--- src/rtl/sr_piso_eight.sv ---
// Parallel-in/serial-out serializer fed by the 8-bit PIPO stage.
// Accepts a word on load&&ready and shifts it out one bit per clock, reloading gaplessly on the last bit.
module sr_piso_eight #(
    parameter int WIDTH     = 8,
    parameter int MSB_FIRST = 1
) (
    input  logic                     clk,
    input  logic                     reset,
    input  logic [WIDTH-1:0]         inp,
    input  logic                     load,
    output logic                     ready,
    output logic                     sout,
    output logic                     sout_valid,
    output logic                     busy,
    output logic                     done,
    output logic [$clog2(WIDTH):0]   count
);

    localparam int CW = $clog2(WIDTH) + 1;

    typedef enum logic {
        IDLE  = 1'b0,
        SHIFT = 1'b1
    } state_t;

    state_t           state;
    logic [WIDTH-1:0] sr;

    // ready looks only at state and count, so load never loops back into it
    assign ready      = (state == IDLE) || (count == CW'(1));
    assign busy       = (state == SHIFT);
    assign sout_valid = busy;
    assign sout       = busy ? ((MSB_FIRST != 0) ? sr[WIDTH-1] : sr[0]) : 1'b0;

    always_ff @(posedge clk) begin
        if (!reset) begin
            state <= IDLE;
            sr    <= '0;
            count <= '0;
            done  <= 1'b0;
        end else begin
            case (state)
                IDLE: begin
                    done <= 1'b0;
                    if (load) begin
                        sr    <= inp;
                        count <= CW'(WIDTH);
                        state <= SHIFT;
                    end
                end
                SHIFT: begin
                    done <= (count == CW'(1));
                    if (count == CW'(1) && load) begin
                        sr    <= inp;
                        count <= CW'(WIDTH);
                    end else begin
                        if (MSB_FIRST != 0)
                            sr <= {sr[WIDTH-2:0], 1'b0};
                        else
                            sr <= {1'b0, sr[WIDTH-1:1]};
                        count <= count - CW'(1);
                        if (count == CW'(1))
                            state <= IDLE;
                    end
                end
                default: begin
                    state <= IDLE;
                    done  <= 1'b0;
                end
            endcase
        end
    end

endmodule
--- config.mk ---
export PLATFORM = ihp-sg13g2
export DESIGN_NAME = sr_piso_eight
export DESIGN_NICKNAME = d
export VERILOG_FILES = /design/src/rtl/sr_piso_eight.sv
export SDC_FILE = /design/constraint.sdc
export NUM_CORES = 1
export LEC_CHECK = 0
export ABC_AREA = 0
export CAP_MARGIN = 10
export CORE_AREA = 20 20 83 86
export CTS_CLUSTER_SIZE = 6
export DETAILED_ROUTE_END_ITERATION = 10
export DIE_AREA = 0 0 103 106
export DONT_BUFFER_PORTS = 1
export PLACE_DENSITY = 0.64
export SYNTH_ARGS = -nofsm -noshare
export SYNTH_HDL_FRONTEND = slang
export SYNTH_SLANG_ARGS = --single-unit
export TNS_END_PERCENT = 5
--- constraint.sdc ---
create_clock -name clk -period 2.15 [get_ports clk]
set_input_delay 0.215 -clock clk [delete_from_list [all_inputs] [get_ports clk]]
set_output_delay 0.215 -clock clk [all_outputs]
set_load 0.005 [all_outputs]
Yosys cells after proc, flatten, opt, wreduce, memory -nomap -nowiden
Cells that the tools add are included.
{ "totals": {"wordCells": 22, "n_memories": 0, "input_bits": 11, "ram_bits": 0, "latch_bits": 0, "out_inout_bits": 9, "romBits": 0, "reg_bits": 14} }
{ "classes": {"order_cmp": 0, "n_eq_ne": 2, "muxes": 12, "bitwise_logic": 1, "n_reduce_logical": 2, "n_addsub": 1, "multipliers": 0, "n_shift": 0, "div": 0} }
{ "ops": {"columns": ["operator", "count"], "rows": [
  ["$mux 8", 2],
  ["$pmux 8 s2", 1],
  ["$mux 4", 2],
  ["$pmux 4 s2", 1],
  ["$eq 4x1->1 const B", 1],
  ["$mux 1", 4],
  ["$pmux 1 s2", 2],
  ["$sub 4x1->4 const B", 1],
  ["$ne 2x2->1 const B", 1],
  ["$logic_and 1x1->1", 1],
  ["$logic_or 1x1->1", 1],
  ["$not 1->1", 1]
]} }

Logic depth before layout (Yosys ltp)
Gate-level depths: netlist (run 1).
{ "depth": {"ltp_word": 4, "depth_mapped": 5, "ltp_nobuf": 3} }

Worst setup path before layout (run 1)
Ideal clock, no wire load.
{ "synth_timing": {"path_type": "register to register", "from": "register count[0]", "to": "register sr[1]", "setup_time_ns": 0.139, "t_arrival_ns": 0.647, "path_slack_ns": 1.364, "synth_period_minus_slack_ns": 0.786, "path_buffers": 0, "stages_incl_launch_ff": 4, "required_time_ns": 2.011, "cell_sequence": "dfrbpq_1 nor2b_2 a21oi_1 nor4_1"} }
{ "synth_via": {"elab_chain_cells": 4} }
{ "synth_lines": {"columns": ["item", "line_no", "text"], "rows": [
  ["from (decl)", "16", "output logic [$clog2(WIDTH):0] count"],
  ["from (signal assigned)", "47", "count <= CW'(WIDTH);"],
  ["from (signal assigned)", "55", "count <= CW'(WIDTH);"],
  ["from (signal assigned)", "61", "count <= count - CW'(1);"],
  ["$eq 4x1->1", "53", "if (count == CW'(1) && load) begin"],
  ["$logic_and 1x1->1", "53", null],
  ["$mux 8", "53", null],
  ["$pmux 8 s2", "42", "case (state)"],
  ["to (signal assigned)", "46", "sr <= inp;"],
  ["to (signal assigned)", "54", "sr <= inp;"],
  ["to (signal assigned)", "58", "sr <= {sr[WIDTH-2:0], 1'b0};"],
  ["to (decl)", "27", "logic [WIDTH-1:0] sr;"]
]} }
No other way between the ends.
A chain may end at the register's enable or synchronous reset.

Worst setup path in the final report (run 1)
{ "layout_timing": {"from": "register count[1]", "to": "output ready"} }
{ "layout_via": {"elab_chain_cells": 2} }
{ "layout_lines": {"columns": ["item", "line_no", "text"], "rows": [
  ["$eq 4x1->1", "30", "assign ready = (state == IDLE) || (count == CW'(1));"],
  ["$logic_or 1x1->1", "30", null],
  ["to (decl)", "11", "output logic ready,"]
]} }
No other way between the ends.

==> results.tsv, run 1 <==
stage	metric	value	unit
timing	number of max-fanout violations in the final report	0	
job	count of max-cap constraint violations	0	
timing	highest achievable clock rate	0.859	GHz
timing	total negative setup slack	0	ps
pwr	cell area power density	320	nW/um2
floorplan	core area	3770	um2
drt	final WL	3000	um
worst_hold_path	Hold Crit Class	input pin to register	
global_route	number of antenna violations at the first check in global routing	0	
drt	post-route ant nets	0	
setup_path	required time at the endpoint of the critical path	1930	ps
floorplan	number of primary I/O pins	20	
global_route	vias in the first global route	812	
drt	First DRT Iteration DRCs	79	
setup_path	arrival time of the worst setup path	950	ps
placement	Routability Congestion	0.470	
drt	DR vias/cell	6.37	
timing	worst clock skew	2.74	ps
global_route	residual overflow from global routing	0	
placement	number of I/O port buffers	0	
timing	period utilisation layout	54.1	%
drt	First-pass DRT Iterations	4	
final_layout	area growth from synthesis to layout	5.96	%
timing	minimum clock period after layout	1160	ps
final_layout	Finished Core Util	45.3	%
clocking	Resized Gates After CTS	0	
setup_path	CP startpoint kind	register	
clocking	number of post-CTS setup repair buffers	0	
clocking	H-tree lvl count	1	
timing	count of endpoints failing hold in the final timing report	0	
setup_path	slowest library cell on the worst path	sg13g2_dfrbpq_1	
setup_path	worst reg2reg setup slack	1070	ps
pwr	static leakage power	133	nW
drt	wire length per cell	23.8	um
placement	DP Wirelength	2250	um
clocking	clock edge transition at the registers on the reported setup and hold paths	80	ps
floorplan	initial core utilization	42.7	%
final_layout	final layout net count	139	
final_layout	Inserted Diodes	0	
timing	worst slew slack as a fraction of its limit	92.4	%
yosys	Avg Cell Area, Syn	14.5	um2
yosys	synthesized instance count	111	
final_layout	count of filler cells inserted in the layout	242	
timing	Setup-failing EPs final	0	
floorplan	Tap Count	0	
global_route	pin count of the biggest net entering global routing	21	
timing	measured slew at the worst slew-check pin	191	ps
setup_path	crit path cell chain	or2_1, buf_1, o21ai_1	
yosys	number of unique standard cell types used by synthesis	24	
clocking	clock buffer count from CTS	3	
drt	residual DRC count	0	
yosys	share of the yosys chip area belonging to registers	42.5	%
clocking	Clock Sink Count	14	
timing	Final Slew Violations	0	
floorplan	number of rows created at floorplan	16	
yosys	warning count from the yosys run	1	
timing	unrepaired setup endpoints after global routing	no	
setup_path	Setup crit end kind	primary output	
outcome	result of the run	finished, final reports clean	
setup_path	maximum fanout along the worst path	8	
setup_path	Max stage delay on crit path	260	ps
clocking	CTS Hold Bufs	0	
global_route	All-Layer GR Usage	4.07	%
final_layout	share of layout cells above drive strength 1	6.35	%
clocking	Skew-Pair Late Insertion Delay	170	ps
yosys	post-synthesis register bit count	14	
yosys	netlist area before placement	1610	um2
global_route	first-pass GRT wire length	4910	um
drt	number of vias after detailed routing	803	
setup_path	Setup Crit Path Kind	register to primary output	
clocking	Root Buffer Master	sg13g2_buf_2	
clocking	clock tree from TritonCTS	built	
floorplan	Die Span Y	106	um
clocking	maximum number of buffers from clock root to sink	2	
floorplan	overall die area	10900	um2
pwr	VDD IR max	1.46	mV
floorplan	Horiz. Die Dim	103	um
[cell usage after synthesis]
master | number | area share (%)
sg13g2_a22oi_1 | 1 | 0.67
sg13g2_nor2_1 | 2 | 0.90
sg13g2_nor2_2 | 1 | 0.67
sg13g2_tiehi | 1 | 0.45
sg13g2_o21ai_1 | 10 | 5.6
sg13g2_nand2_1 | 1 | 0.45
sg13g2_or2_2 | 1 | 0.67
sg13g2_inv_1 | 2 | 0.67
sg13g2_nor2b_2 | 1 | 0.79
sg13g2_nor3_1 | 8 | 4.5
sg13g2_nand2b_1 | 15 | 8.4
sg13g2_nand4_1 | 1 | 0.67
sg13g2_buf_2 | 2 | 1.1
sg13g2_dfrbpq_1 | 14 | 43
sg13g2_nand2b_2 | 2 | 1.8
sg13g2_buf_4 | 2 | 1.8
sg13g2_a21oi_1 | 21 | 12
sg13g2_mux2_1 | 2 | 2.2
sg13g2_and2_1 | 2 | 1.1
sg13g2_buf_1 | 4 | 1.8
sg13g2_and4_1 | 1 | 0.90
sg13g2_nor2b_1 | 1 | 0.56
sg13g2_nor4_1 | 7 | 4.7
sg13g2_or2_1 | 9 | 5.1
[worst paths after layout]
| check | start | end | cells past startpoint |
|---|---|---|---|
| setup reg to reg | busy | count[2] | 5 |
| setup / recovery | count[1] | ready | 3 |
| hold / removal | reset | count[1] | 2 |
| hold reg to reg | busy | count[3] | 1 |
[through the flow]
step / cell area (um2) / hold WS (ps) / setup slack, ps / std cells / power (W)
6_report: 1710 / 120 / 986 / 126 / 0.000547
5_1_grt: 1710 / 114 / 891 / 126 / 0.000571
4_1_cts: 1710 / 116 / 951 / 126 / 0.000550
2_1_floorplan: 1710 / 322 / 1360 / 124 / 0.000462
3_3_place_gp: 1680 / 314 / 1120 / 123 / 0.000473
3_5_place_dp: 1680 / 313 / 1100 / 123 / 0.000475
[layout by cell type, fill, tap and decap left out]
cell / n
sg13g2_a21oi_1: 21
sg13g2_a22oi_1: 1
sg13g2_and2_1: 2
sg13g2_and4_1: 1
sg13g2_buf_1: 7
sg13g2_buf_2: 3
sg13g2_dfrbpq_1: 14
sg13g2_inv_1: 2
sg13g2_mux2_1: 2
sg13g2_nand2_1: 1
sg13g2_nand2b_1: 15
sg13g2_nand2b_2: 2
sg13g2_nand4_1: 1
sg13g2_nor2_1: 2
sg13g2_nor2_2: 1
sg13g2_nor2b_1: 1
sg13g2_nor2b_2: 1
sg13g2_nor3_1: 8
sg13g2_nor4_1: 7
sg13g2_o21ai_1: 10
sg13g2_or2_1: 9
sg13g2_or2_2: 1
sg13g2_tiehi: 14
[worst max-delay path, delay by kind of cell, from the launching register on]
kind	cells	cell delay (ps)
DFF	1	260
AOI/OAI and AO/OA	1	210
buffers and inverters	1	160
and+or+nand+nor	1	140
[logic make-up (layout without fill, tap and decap cells)]
group / after synthesis / in the layout / share of synthesized area (%)
AO/OA/AOI/OAI: 32 / 32 / 18.1
AND/OR/NAND/NOR: 52 / 52 / 31.3
flip-flops: 14 / 14 / 42.5
buffers and inverters: 10 / 12 / 5.40
other: 1 / 14 / 0.450
multiplexers: 2 / 2 / 2.25
[where the power goes]
group / total, W / switching [W] / internal [W]
logic: 0.0000787 / 0.0000422 / 0.0000365
registers: 0.000388 / 0.0000146 / 0.000374
clock network: 0.0000800 / 0.0000517 / 0.0000282
[registers in the layout, summed over array words and instances, names as in the netlist]
register,count
busy,1
count,4
done,1
sr,8
[area by class of cell]
type                            count  area, um2  area share, %
Clock buffer                        3       27.2           1.59
Inverter                            2       10.9          0.637
Multi-Input combinational cell     86        833           48.7
Sequential cell                    14        686           40.1
Tie cell                           14        102           5.94
Timing Repair Buffer                7       50.8           2.97
[metal layers]
| layer | share of wire, % | up-vias | track usage, % | routed length (um) |
|---|---|---|---|---|
| Metal1 | - | 415 | - | - |
| Metal2 | 55 | 375 | 10.8 | 1660 |
| Metal3 | 43 | 13 | 6.16 | 1290 |
| Metal4 | 1.5 | 0 | 0 | 46 |
| Metal5 | 0 | - | 0 | 0 |
Note: power is estimated with default switching activity, not from simulation.
==> run 2: changes to the inputs <==
==> constraint.sdc (replaced) <==
create_clock -name clk -period 1.1 [get_ports clk]
set_input_delay 0.11 -clock clk [delete_from_list [all_inputs] [get_ports clk]]
set_output_delay 0.11 -clock clk [all_outputs]
set_load 0.005 [all_outputs]
==> results.tsv, run 2 (synthesis results as in run 1) <==
stage	metric	value	unit	change
outcome	result of the run	finished, final reports clean		
setup_path	maximum fanout along the worst path	7		-1
final_layout	final layout net count	144		+3.6%
clocking	Skew-Pair Late Insertion Delay	180	ps	about the same
floorplan	Horiz. Die Dim	103	um	unchanged
global_route	pin count of the biggest net entering global routing	21		unchanged
pwr	cell area power density	618	nW/um2	+93%
timing	total negative setup slack	0	ps	unchanged
drt	residual DRC count	0		unchanged
final_layout	flip-flop count of the largest register after layout	8		unchanged
final_layout	most common cell after layout, fill and taps aside	sg13g2_a21oi_1		
clocking	clock buffer count from CTS	3		unchanged
timing	Final Slew Violations	0		unchanged
worst_hold_path	Worst Hold Launch	reset		
drt	post-route ant nets	0		unchanged
drt	wire length per cell	23.0	um	-3.5%
clocking	CTS Hold Bufs	0		unchanged
setup_path	cell type group with the largest total delay on the critical path	flip-flops		
final_layout	top library cells by usage in the layout, fill and taps aside	sg13g2_a21oi_1, sg13g2_nand2b_1, sg13g2_tiehi		
timing	count of endpoints failing hold in the final timing report	0		unchanged
timing	highest achievable clock rate	0.995	GHz	
worst_hold_path	Hold Crit Class	input pin to register		
floorplan	core area	3770	um2	unchanged
global_route	vias in the first global route	810		-0.25%
floorplan	Tap Count	0		unchanged
job	count of max-cap constraint violations	0		unchanged
timing	period utilisation layout	91.3	%	
pwr	internal power	0.000864	W	+97%
setup_path	required time at the endpoint of the critical path	990	ps	-940 ps
setup_path	count of buffer and inverter cells on the critical path	2		+1
timing	worst slew slack as a fraction of its limit	93.5	%	+1.1 points
placement	DP Wirelength	2240	um	-0.23%
pwr	net load switching power	0.000219	W	+100%
setup_path	slowest library cell on the worst path	sg13g2_dfrbpq_2		
placement	Routability Congestion	0.479		+2.0%
global_route	All-Layer GR Usage	4.07	%	unchanged
floorplan	number of primary I/O pins	20		unchanged
drt	DR vias/cell	6.16		-3.3%
setup_path	crit path cell chain	or2_1, buf_2, o21ai_1, buf_1		
timing	unrepaired setup endpoints after global routing	no		
global_route	residual overflow from global routing	0		unchanged
clocking	Root Buffer Master	sg13g2_buf_2		
drt	First DRT Iteration DRCs	45		-43%
drt	First-pass DRT Iterations	4		unchanged
final_layout	Largest Register	sr		
final_layout	Regs by FF count	sr: 8 flops, count: 4 flops		
timing	minimum clock period after layout	1000	ps	
floorplan	overall die area	10900	um2	unchanged
placement	Setup Slack @ Placement	162	ps	-935 ps
final_layout	count of filler cells inserted in the layout	254		+5.0%
setup_path	Setup crit end kind	primary output		
clocking	maximum number of buffers from clock root to sink	2		unchanged
drt	final WL	3010	um	+0.33%
final_layout	Inserted Diodes	0		unchanged
floorplan	initial core utilization	42.7	%	unchanged
global_route	number of antenna violations at the first check in global routing	0		unchanged
clocking	clock edge transition at the registers on the reported setup and hold paths	80	ps	about the same
pwr	proportion of power drawn by combinational gates	15.0	%	+0.6 points
timing	number of max-fanout violations in the final report	0		unchanged
clocking	clock tree from TritonCTS	built		
clocking	H-tree lvl count	1		unchanged
setup_path	worst setup path start	count[1]		
timing	Setup-failing EPs final	0		unchanged
timing	worst clock skew	1.28	ps	-1.47 ps
setup_path	Max stage delay on crit path	240	ps	-20 ps
floorplan	number of rows created at floorplan	16		unchanged
pwr	static leakage power	127	nW	-4.5%
pwr	sequential fraction of design power	69.8	%	-1.2 points
setup_path	Setup Crit Path Kind	register to primary output		
setup_path	Worst R2R Start	count[0]		
floorplan	Die Span Y	106	um	unchanged
drt	number of vias after detailed routing	807		+0.50%
clocking	Clock Sink Count	14		unchanged
pwr	switching share of power	20.2	%	+0.39 points
timing	worst setup margin	95.5	ps	-891 ps
placement	number of I/O port buffers	0		unchanged
pwr	clock group share of total power	15.2	%	+0.6 points
final_layout	share of layout cells above drive strength 1	8.40	%	+2.0 points
setup_path	arrival time of the worst setup path	890	ps	-60 ps
global_route	first-pass GRT wire length	4850	um	-1.3%
final_layout	area growth from synthesis to layout	8.55	%	
pwr	VDD IR max	10.1	mV	+590%
timing	measured slew at the worst slew-check pin	164	ps	-27.2 ps
setup_path	CP startpoint kind	register		
## run 2: changes by cell type in the layout (fill, tap and decap cells not counted), sizes merged
cell and change:
buf +5
## run 2: stage by stage
step	util [%]	cell area, um2	std cells	hold WS, ps	power [W]
final	46.4	1750	131	7.22	0.00108
after global routing	46.4	1750	131	9.60	0.00112
after CTS	46.2	1740	130	4.40	0.00109
after detailed placement	45.1	1700	126	211	0.000928
after global placement	45.1	1700	126	207	0.000925
after floorplan	-	1710	124	225	0.000903
## run 2: worst reg2reg max path, delay by kind of cell (launching register included)
family / cells / stage delay, ps
AND/OR/NAND/NOR: 3 / 310
buffers and inverters: 2 / 290
flip-flops: 1 / 200
## run 2: power groups by stage
stage	Combinational, W	Clock (W)	Sequential (W)
after floorplan	0.000138	0	0.000764
after global placement	0.000155	0	0.000770
after detailed placement	0.000157	0	0.000771
after CTS	0.000160	0.000172	0.000756
after global routing	0.000184	0.000181	0.000759
final	0.000162	0.000165	0.000756
## run 2: cell type report
cell class                 count  area, um2  area share, %
inverter                       2       10.9          0.622
timing repair buffer          12       88.9           5.08
multi-input combinational     86        833           47.6
sequential                    14        689           39.4
tie                           14        102           5.80
clock buffer                   3       27.2           1.55
## run 2: timing repair
item,CTS,global route
gates resized for setup,3,0
pin swaps,0,1
setup buffers,1,1
setup endpoints to repair,1,1
## run 2: worst paths after layout
| path | slack [ps] | end | cells past startpoint |
|---|---|---|---|
| worst max-delay path | 100 | ready | 4 |
| worst min-delay path | 7 | count[1] | 2 |
| worst max register to register | 160 | sr[3] | 5 |
| worst min register to register | 340 | count[1] | 1 |
## run 2: routing by layer
metal / wire length, um / share of wire (%) / track usage (%) / up-vias
Metal5: 0 / 0 / 0 / -
Metal4: 74 / 2.5 / 0 / 0
Metal3: 1280 / 43 / 5.99 / 20
Metal2: 1650 / 55 / 11.0 / 361
Metal1: - / - / - / 426
